==> src/rtl/alarm_ctrl_fsm.sv <==
// alarm_ctrl_fsm: keypad / ALARM / TIME button sequencer for the clock's
// display and alarm datapath. Produces single-cycle load/shift strobes and
// display selects, all flopped so they change only on a clock edge.
//
// Optional feature macro: ALARM_CTRL_TIMEOUT_EN
//   defined   -> inactivity timeout (sec_cnt) abandons digit entry
//   undefined -> entry states wait indefinitely, one_second unused
//
// state              | meaning
// -------------------+-----------------------------------------------
// S_SHOW_TIME        | idle, display current time
// S_KEY_STORED       | digit just pressed, shift it in (1 cycle)
// S_KEY_WAITED       | waiting for the pressed key to be released
// S_KEY_ENTRY        | key released, waiting for next digit or button
// S_SHOW_ALARM       | ALARM held, display alarm time
// S_SET_ALARM_TIME   | load key register into alarm register (1 cycle)
// S_SET_CURRENT_TIME | load key register into time counter (1 cycle)
module alarm_ctrl_fsm #(
  parameter logic [3:0] NOKEY       = 4'hA,
  parameter int         TIMEOUT_SEC = 10
) (
  input  logic       clock,
  input  logic       reset_n,
  input  logic       one_second,
  input  logic [3:0] key,
  input  logic       alarm_button,
  input  logic       time_button,
  output logic       shift,
  output logic       load_new_a,
  output logic       load_new_c,
  output logic       show_new_time,
  output logic       show_alarm
);

  typedef enum logic [2:0] {
    S_SHOW_TIME        = 3'd0,
    S_KEY_STORED       = 3'd1,
    S_KEY_WAITED       = 3'd2,
    S_KEY_ENTRY        = 3'd3,
    S_SHOW_ALARM       = 3'd4,
    S_SET_ALARM_TIME   = 3'd5,
    S_SET_CURRENT_TIME = 3'd6
  } state_t;

  state_t r_state;
  state_t w_state_nxt;
  logic   w_timeout;
  logic   w_key_pressed;

  assign w_key_pressed = (key != NOKEY);

`ifdef ALARM_CTRL_TIMEOUT_EN
  localparam logic [3:0] TO_LAST = 4'(TIMEOUT_SEC - 1);

  logic [3:0] r_sec_cnt;
  logic       w_counting;

  assign w_counting = (r_state == S_KEY_WAITED) || (r_state == S_KEY_ENTRY);
  assign w_timeout  = w_counting && one_second && (r_sec_cnt == TO_LAST);

  // Inactivity seconds counter; only runs while waiting for keypad input.
  always_ff @(posedge clock or negedge reset_n) begin
    if (!reset_n) begin
      r_sec_cnt <= 4'd0;
    end else if (!w_counting || w_timeout) begin
      r_sec_cnt <= 4'd0;
    end else if (one_second) begin
      r_sec_cnt <= r_sec_cnt + 4'd1;
    end
  end
`else
  logic w_unused_one_second;

  assign w_unused_one_second = one_second;
  assign w_timeout           = 1'b0;
`endif

  // Next-state decode; alarm load outranks time load in KEY_ENTRY.
  always_comb begin
    w_state_nxt = r_state;
    case (r_state)
      S_SHOW_TIME: begin
        if (alarm_button)       w_state_nxt = S_SHOW_ALARM;
        else if (w_key_pressed) w_state_nxt = S_KEY_STORED;
      end
      S_KEY_STORED: w_state_nxt = S_KEY_WAITED;
      S_KEY_WAITED: begin
        if (w_timeout)          w_state_nxt = S_SHOW_TIME;
        else if (!w_key_pressed) w_state_nxt = S_KEY_ENTRY;
      end
      S_KEY_ENTRY: begin
        if (alarm_button)       w_state_nxt = S_SET_ALARM_TIME;
        else if (time_button)   w_state_nxt = S_SET_CURRENT_TIME;
        else if (w_key_pressed) w_state_nxt = S_KEY_STORED;
        else if (w_timeout)     w_state_nxt = S_SHOW_TIME;
      end
      S_SHOW_ALARM: begin
        if (!alarm_button)      w_state_nxt = S_SHOW_TIME;
      end
      S_SET_ALARM_TIME:   w_state_nxt = S_SHOW_TIME;
      S_SET_CURRENT_TIME: w_state_nxt = S_SHOW_TIME;
      default:            w_state_nxt = S_SHOW_TIME;
    endcase
  end

  // State register with outputs flopped from the next state, so each
  // output is a pure function of the registered state it accompanies.
  always_ff @(posedge clock or negedge reset_n) begin
    if (!reset_n) begin
      r_state       <= S_SHOW_TIME;
      shift         <= 1'b0;
      load_new_a    <= 1'b0;
      load_new_c    <= 1'b0;
      show_new_time <= 1'b0;
      show_alarm    <= 1'b0;
    end else begin
      r_state       <= w_state_nxt;
      shift         <= (w_state_nxt == S_KEY_STORED);
      load_new_a    <= (w_state_nxt == S_SET_ALARM_TIME);
      load_new_c    <= (w_state_nxt == S_SET_CURRENT_TIME);
      show_new_time <= (w_state_nxt == S_KEY_WAITED) || (w_state_nxt == S_KEY_ENTRY);
      show_alarm    <= (w_state_nxt == S_SHOW_ALARM);
    end
  end

endmodule

==> config.mk <==
export PLATFORM = asap7
export DESIGN_NAME = alarm_ctrl_fsm
export DESIGN_NICKNAME = d
export VERILOG_FILES = /design/src/rtl/alarm_ctrl_fsm.sv
export SDC_FILE = /design/constraint.sdc
export NUM_CORES = 1
export LEC_CHECK = 0
export BUFFER_PORTS_ARGS = -buffer_cell BUFx4_ASAP7_75t_R
export CAP_MARGIN = 25
export CORE_AREA = 1 1 5.1 5.3
export CORNER = TC
export DETAILED_ROUTE_END_ITERATION = 6
export DIE_AREA = 0 0 6.1 6.3
export PLACE_DENSITY = 0.62
export SLEW_MARGIN = 20
export SYNTH_ARGS = -nofsm -noshare
export SYNTH_HDL_FRONTEND = slang
export SYNTH_SLANG_ARGS = --single-unit
==> constraint.sdc <==
# times in ps, capacitances in fF
create_clock -name clock -period 168 [get_ports clock]
set_input_delay 33.6 -clock clock [delete_from_list [all_inputs] [get_ports clock]]
set_output_delay 33.6 -clock clock [all_outputs]
set_load 2 [all_outputs]
==> results.yml, run 1 <==
outcome:
  status: "complete, but fails checks"
  violations: "setup timing"
yosys:
  yosysUniqueCellTypes: 12
  synth_top_area_frac: 0.550
  syn_inst: 39
  synthArstFlopShare: 1.00
  synth_common_cells: "INVx1 (10), DFFASRHQNx1 (8), AND3x1 (5)"
  synth_top_area_cell: "DFFASRHQNx1"
  synth-main-ff-cell: "DFFASRHQNx1"
  seq_area_frac_synth: 0.550
  syn_avg_cell_area_um2: 0.141
  yosysWarnings: 1
  synth_area_leaders: "DFFASRHQNx1 (55%), AND3x1 (7.9%), INVx1 (7.9%)"
  yosysMostFrequentCell: "INVx1"
  syn-cell-area_um2: 5.51
  synth_seq_cells: 8
global_routing:
  first_global_vias: 404
  grt.overflow.total: 0
  grt_pass1_wl_um: 170
  grt_max_degree: 9
  grtUsageTotal: 0.0369
drt:
  routed-via-count: 405
  initialDrtViolationCount: 0
  viasPerCell: 4.22
  post_drt_wl_per_cell_um: 1.00
  dr.pass1.iters: 1
  drcViolationCount: 0
  routed_wl_um: 96
  postRouteAntennaNets: 0
worst_setup_path:
  worstRegToRegCells: 3
  cp_slowest_cell: "DFFASRHQNx1"
  ff2ff_setup_slack_ps: -6
  cp_max_fo: 5
  critPathMaxStageDelay_ps: 76
  crit_arrival_ps: 206
  critical_path_required_ps: 199
  endpoint_kind: "flip-flop"
  cp_cell_sequence: "AND2x2, AO21x1, AO32x1"
  rr_endpoint: "r_state[2]"
  startpoint_type: "flip-flop"
  worstSetupPathType: "flip-flop to flip-flop"
  reg2reg_from: "r_state[1]"
placement:
  dpl.cell_count: 92
  port_buffers: 12
  place_hpwl_um: 82.4
  place.gp.congestion: 0.464
  pre_cts_ws_ps: -12.4
sta:
  skew_ps: 1.75
  max_freq_mhz: 5730
  rsz0062_at_grt: "yes"
  hold_viol: 0
  worstMarginPinSlew_ps: 52.2
  hold_slack_ps: 9.00
  setup_tns_ps: -14.1
  setup_ws_ps: -6.45
  setup_viol: 3
  fin_crit_ps: 174
  maxSlewViolCount: 0
  finalCritPeriodShare: 1.04
  relSlewSlack: 0.837
cts:
  post-cts-setup-buffers: 0
  cts_buffer_depth: 2
  clk_latency_ps: 37
  cts_max_level: 1
  cts_made_buffers: 3
  clkSinkCount: 8
  cts_tree: "built"
  clk_pin_slew_ps: 15
  cts-root-buf: "BUFx2"
final_layout:
  layout-drive-gt1-share: 0.348
  insertedDiodeCount: 0
  fin_nets: 77
  final_cells: 96
  syn_to_final_growth_pct: 57.4
worst_hold_path:
  hold_path.class: "primary input to asynchronous set/reset pin"
floorplanning:
  boundaryPins: 14
  dieArea_um2: 38.4
  start_util: 0.336
  rows: 15
  core-area_um2: 16.4
  die_w_um: 6.10
  fp.dieH_um: 6.30
flow_run:
  maxCapViolations: 0
power_and_ir_drop:
  max-vdd-ir-drop_uv: 6560
  leakage_nw: 5.77
  power.density_nw_per_um2: 28100
  power.total_mw: 0.244
worst max-delay path: cells and delay by family (launching register included):
kind / cells / cell delay, ps
flops: 1 / 76
compound gates: 2 / 53
simple gates: 1 / 39
metrics by stage:
stage / utilization / area, um^2
3_3_place_gp: 0.508 / 8.33
5_1_grt: 0.529 / 8.68
6_report: 0.529 / 8.68
3_5_place_dp: 0.508 / 8.33
4_1_cts: 0.525 / 8.62
2_1_floorplan: - / 5.88
state kept, by name, indices dropped and copies added (netlist names):
register       flops
r_state            3
show_new_time      1
load_new_a         1
load_new_c         1
show_alarm         1
shift              1
report_power, final:
group / total (mW) / switching [mW] / internal (mW)
sequential: 0.0917 / 0.0154 / 0.0763
combinational: 0.116 / 0.0531 / 0.0626
clock: 0.0366 / 0.0184 / 0.0183
logic make-up (layout without fill, tap and decap cells):
logic type / after synthesis / count (layout) / synth area share
AO/OA/AOI/OAI: 7 / 7 / 0.153
buffers and inverters: 10 / 30 / 0.0794
flip-flops: 8 / 8 / 0.550
other: 1 / 8 / 0.00794
AND/OR/NAND/NOR: 13 / 13 / 0.209
layout by cell type (no fill, tap or decap), drive strengths merged:
cell type   n
NOR2        3
AND2        1
DFFASRHQN   8
AND3        5
AO32        1
AO21        3
BUF        20
TIEHI       8
OA211       1
INV        10
OR3         3
AOI211      2
OR4         1
worst max-delay path by stage:
stage               startpoint    endpoint  slack (ps)  cells past startpoint
floorplan           r_state[0]  r_state[0]          -1                      3
global placement        key[3]  r_state[0]         -12                      6
detailed placement      key[3]  r_state[0]         -12                      6
CTS                 r_state[1]  r_state[2]          -6                      3
global route        r_state[1]  r_state[2]         -10                      3
finish              r_state[1]  r_state[2]          -6                      3
area by class of cell:
| type | instances | area, um^2 |
|---|---|---|
| well taps | 30 | 0.875 |
| flip-flops and latches | 8 | 3.03 |
| tie cells | 8 | 0.350 |
| repair buffers | 17 | 1.71 |
| clock buffers | 3 | 0.219 |
| fillers | 101 | 7.73 |
| multi-input cells | 20 | 2.06 |
| inverters | 10 | 0.437 |
repair_timing:
action,CTS,global route
hold buffers,1,0
endpoints found under the hold margin,8,0
gates cloned,0,0
resized for setup,0,4
endpoints found under the setup margin,3,9
layer usage:
layer / track usage / part of all wire / routed length, um / vias to the layer above
M4: 0.0241 / 0.10 / 10 / 5
M2: 0.0656 / 0.36 / 35 / 210
M5: 0.0316 / 0.052 / 5 / 0
M1: - / - / - / 174
M3: 0.0635 / 0.47 / 45 / 16
M7: 0 / 0 / 0 / -
M6: 0 / 0 / 0 / 0
Note: power is estimated with default switching activity, not from simulation.
==> run 2: changes to the inputs <==
--- a/config.mk
+++ b/config.mk
@@ -9,6 +9,7 @@
 export CAP_MARGIN = 25
 export CORE_AREA = 1 1 5.1 5.3
 export CORNER = TC
+export CTS_BUF_LIST = BUFx8_ASAP7_75t_R
 export DETAILED_ROUTE_END_ITERATION = 6
 export DIE_AREA = 0 0 6.1 6.3
 export PLACE_DENSITY = 0.62
==> run 2 against run 1 <==
The flow still finishes with violations (setup timing). Non-clock buffer count unchanged. Wire length increased by 3.1%. Core utilization increased by 1.9 points. Power increased by 18%. Clock skew decreased by 1.1 ps. Sequential share of layout area decreased by 1.2 points. Clock power increased by 120%. Count of clock-buffer cells in the layout unchanged. Sequential power about the same. Critical path type unchanged. Critical endpoint unchanged.
==> results.yml, run 2 (same netlist as run 1, synthesis figures left out) <==
final_layout:
  finalCoreUtilization: 0.548
  largest_reg_flops: 3
  fin_nets: 77
  top_register: "r_state"
  fillers: 101
  layout-drive-gt1-share: 0.348
  mostFrequentLayoutCells: "INVx1 (10), BUFx4 (8), DFFASRHQNx1 (8), TIEHIx1 (8), AND3x1 (5)"
  syn_to_final_growth_pct: 63.0
  insertedDiodeCount: 0
  layout_commonest_cell: "INVx1"
drt:
  post_drt_wl_per_cell_um: 1.03
  wl_m4_um: 11
  routed_wl_um: 99
  postRouteAntennaNets: 0
  wl_m3_um: 47
  initialDrtViolationCount: 0
  viasPerCell: 4.30
  dr.pass1.iters: 1
  wl_m2_um: 34
  routed-via-count: 413
  drcViolationCount: 0
power_and_ir_drop:
  power.total_mw: 0.289
  power.density_nw_per_um2: 32100
  max-vdd-ir-drop_uv: 9680
  leakage_nw: 6.28
worst_setup_path:
  reg2reg_from: "r_state[1]"
  cp_slowest_cell: "DFFASRHQNx1"
  cp_cell_sequence: "AND2x2, AO21x1, AO32x1"
  critPathMaxStageDelay_ps: 74
  startpoint: "r_state[1]"
  crit_arrival_ps: 208
  cp_max_fo: 5
  endpoint_kind: "flip-flop"
  startpoint_type: "flip-flop"
  worstSetupPathType: "flip-flop to flip-flop"
  critical_path_required_ps: 203
sta:
  setup_ws_ps: -4.85
  worstMarginPinSlew_ps: 51.3
  relSlewSlack: 0.840
  rsz0062_at_grt: "yes"
  maxSlewViolCount: 0
  hold_slack_ps: 6.40
  finalCritPeriodShare: 1.03
  max_freq_mhz: 5790
  fin_crit_ps: 173
  hold_viol: 0
  skew_ps: 0.635
  setup_viol: 3
cts:
  clk_latency_ps: 41
  cts_tree: "built"
  post-cts-setup-buffers: 0
  clk_pin_slew_ps: 10
  cts_made_buffers: 3
  cts_buffer_depth: 2
  cts_max_level: 1
  cts-root-buf: "BUFx8"
  clkSinkCount: 8
floorplanning:
  rows: 15
  start_util: 0.336
  dieArea_um2: 38.4
  die_w_um: 6.10
  boundaryPins: 14
  core-area_um2: 16.4
  fp.dieH_um: 6.30
global_routing:
  first_global_vias: 401
  grt.overflow.total: 0
  grtUsageTotal: 0.0372
  grt_max_degree: 9
  grt_pass1_wl_um: 171
outcome:
  violations: "setup timing"
  status: "complete, but fails checks"
worst_hold_path:
  hold_path.class: "primary input to asynchronous set/reset pin"
placement:
  place_hpwl_um: 82.4
  port_buffers: 12
  place.gp.congestion: 0.464
flow_run:
  maxCapViolations: 0
-- run 2: changes by cell type in the layout (fill, tap and decap cells not counted) --
| cell | delta |
|---|---|
| BUFx2 | -3 |
| BUFx8 | +3 |
-- run 2: final timing paths --
kind                       slack (ps)  depth (start not counted)          to
max                                -5                          3  r_state[2]
min                                 6                          2  r_state[0]
max reg2reg                        -5                          3  r_state[2]
min reg2reg                        79                          1  show_alarm
max in group asynchronous         148                          2  load_new_c
min in group clock                 19                          2  load_new_c
-- run 2: per-layer routing --
metal	global-route usage	share of wire
M7	0	0
M6	0	0
M2	0.0646	0.34
M5	0.0316	0.051
M3	0.0651	0.47
M4	0.0252	0.11
-- run 2: critical path, delay by kind of cell (launching register included) --
family             cells  cell delay (ps)
and+or+nand+nor        1               39
AOI/OAI and AO/OA      2               53
DFF                    1               74
-- run 2: timing repair --
action,4_1_cts,5_1_grt
hold buffers,1,0
hold endpoints to repair,8,0
gates resized for setup,0,4
setup endpoints to repair,3,9
-- run 2: area by class of cell --
cell class	instances	area, um^2	area share
Multi-Input combinational cell	20	2.06	0.229
Tap cell	30	0.875	0.0974
Tie cell	8	0.350	0.0390
Clock buffer	3	0.525	0.0584
Sequential cell	8	3.03	0.338
Inverter	10	0.437	0.0487
Timing Repair Buffer	17	1.71	0.190
-- run 2: through the flow --
step / setup TNS, ps / setup WS [ps] / cell area, um^2 / cells
2_1_floorplan: -1.24 / -1.24 / 5.88 / 46
3_3_place_gp: -33.2 / -11.7 / 8.33 / 92
3_5_place_dp: -35.6 / -12.4 / 8.33 / 92
4_1_cts: -10.3 / -4.98 / 8.92 / 96
5_1_grt: -25.0 / -9.43 / 8.98 / 96
6_report: -9.84 / -4.85 / 8.98 / 96
-- run 2: power breakdown --
part	switching, mW	internal [mW]
clock network	0.0205	0.0602
registers	0.0153	0.0766
logic	0.0534	0.0626
==> run 3: changes to the inputs <==
--- a/config.mk
+++ b/config.mk
@@ -13,6 +13,8 @@
 export DETAILED_ROUTE_END_ITERATION = 6
 export DIE_AREA = 0 0 6.1 6.3
 export PLACE_DENSITY = 0.62
+export REMOVE_ABC_BUFFERS = 1
+export SKIP_CTS_REPAIR_TIMING = 1
 export SLEW_MARGIN = 20
 export SYNTH_ARGS = -nofsm -noshare
 export SYNTH_HDL_FRONTEND = slang
==> run 3 against run 2 <==
The flow still finishes with violations (setup timing). First-iteration DRC count is 7 higher. Hold slack lost 0.32 ps. Wire length is 5.1% lower. Non-clock buffer count increased by 1. Core utilization decreased by 0.089 points. Critical endpoint is now r_state[0].
==> results.yml, run 3 (same netlist as run 1, synthesis figures left out) <==
outcome:
  status: "complete, but fails checks"
  violations: "setup timing"
floorplanning:
  rows: 15
  fp.dieH_um: 6.30
  boundaryPins: 14
  core-area_um2: 16.4
  dieArea_um2: 38.4
  start_util: 0.336
  die_w_um: 6.10
drt:
  viasPerCell: 4.28
  post_drt_wl_per_cell_um: 0.969
  initialDrtViolationCount: 7
  postRouteAntennaNets: 0
  drcViolationCount: 0
  routed_wl_um: 94
  routed-via-count: 415
  dr.pass1.iters: 2
power_and_ir_drop:
  sw_frac_of_total: 0.297
  clkPwrFrac: 0.281
  max-vdd-ir-drop_uv: 7870
  power.density_nw_per_um2: 31800
  pwr-share-seq: 0.312
  intPower_mw: 0.200
  switchingPower_mw: 0.0848
  leakage_nw: 6.33
  combPwrFrac: 0.407
final_layout:
  top_register: "r_state"
  insertedDiodeCount: 0
  mostFrequentLayoutCells: "BUFx4 (11), INVx1 (10), DFFASRHQNx1 (8), TIEHIx1 (8)"
  layout_commonest_cell: "BUFx4"
  largest_reg_flops: 3
  layout-drive-gt1-share: 0.343
  fillers: 93
  syn_to_final_growth_pct: 62.7
  final_cells: 97
  finalCoreUtilization: 0.547
  fin_nets: 78
worst_setup_path:
  worstSetupPathType: "flip-flop to flip-flop"
  cp_slowest_cell: "DFFASRHQNx1"
  critPathTopFamily: "flip-flops"
  endpoint_kind: "flip-flop"
  cp_cell_sequence: "NOR2x1, OA211x2, OR3x1"
  crit_buf_inv: 0
  cp_max_fo: 5
  critical_path_required_ps: 204
  crit_arrival_ps: 210
  startpoint_type: "flip-flop"
  critPathMaxStageDelay_ps: 67
placement:
  port_buffers: 12
  pre_cts_ws_ps: -17.0
  place.gp.congestion: 0.465
  place_hpwl_um: 78.4
  dpl.cell_count: 93
sta:
  hold_slack_ps: 6.07
  finalCritPeriodShare: 1.03
  setup_viol: 1
  skew_ps: 0.720
  fin_crit_ps: 174
  worstMarginPinSlew_ps: 41.3
  hold_viol: 0
  relSlewSlack: 0.871
  setup_ws_ps: -5.85
  maxSlewViolCount: 0
  rsz0062_at_grt: "yes"
  setup_tns_ps: -5.85
  max_freq_mhz: 5750
cts:
  cts_made_buffers: 3
  clkSinkCount: 8
  cts_buffer_depth: 2
  cts_tree: "built"
  cts-root-buf: "BUFx8"
  clk_pin_slew_ps: 10
  clk_latency_ps: 41
  cts_max_level: 1
worst_hold_path:
  hold_path.class: "primary input to asynchronous set/reset pin"
global_routing:
  first_global_vias: 406
  grt_busiest_layer: "M2"
  grt.overflow.total: 0
  grt_pass1_wl_um: 174
  grtUsageTotal: 0.0391
  grt_max_degree: 9
  grt_use_m4: 0.0252
  grt_use_m2: 0.0799
  m3_usage: 0.0586
flow_run:
  maxCapViolations: 0
==> run 3: metal layers <==
layer	share of wire	up-vias	wire length, um
M1	-	176	-
M2	0.38	216	36
M4	0.11	5	10
M6	0	0	0
M5	0.064	0	6
M3	0.43	18	40
M7	0	-	0
==> run 3: worst paths after layout <==
| check | end | slack [ps] | from | cells after the start |
|---|---|---|---|---|
| max | r_state[0] | -6 | r_state[0] | 3 |
| min | r_state[1] | 6 | reset_n | 2 |
| max reg2reg | r_state[0] | -6 | r_state[0] | 3 |
| min reg2reg | show_alarm | 73 | r_state[1] | 1 |
| max in group asynchronous | load_new_c | 148 | reset_n | 2 |
| min in group clock | load_new_c | 20 | time_button | 2 |
==> run 3: cell type report <==
cell class | count | area [um^2] | area share
sequential | 8 | 3.03 | 0.338
tap | 30 | 0.875 | 0.0976
timing repair buffer | 18 | 1.75 | 0.195
clock buffer | 3 | 0.525 | 0.0585
tie | 8 | 0.350 | 0.0390
multi-input combinational | 20 | 2.00 | 0.223
inverter | 10 | 0.437 | 0.0488
==> run 3: worst register-to-register path: cells and delay by family, from the launching register on <==
family             cells  stage delay, ps
DFF                    1              67
and+or+nand+nor        2              58
AOI/OAI and AO/OA      1              43
==> run 3: power by group through the flow <==
stage	Combinational, mW	Clock, mW	Sequential, mW
detailed placement	0.116	0	0.0898
global route	0.124	0.0837	0.0903
floorplan	0.0698	0	0.0904
CTS	0.117	0.0810	0.0891
finish	0.116	0.0801	0.0888
global placement	0.115	0	0.0897
==> run 3: stage by stage <==
| stage | cell area [um^2] | power [mW] |
|---|---|---|
| CTS | 8.88 | 0.287 |
| floorplan | 5.82 | 0.160 |
| detailed placement | 8.35 | 0.206 |
| global route | 8.97 | 0.298 |
| finish | 8.97 | 0.285 |
| global placement | 8.35 | 0.205 |
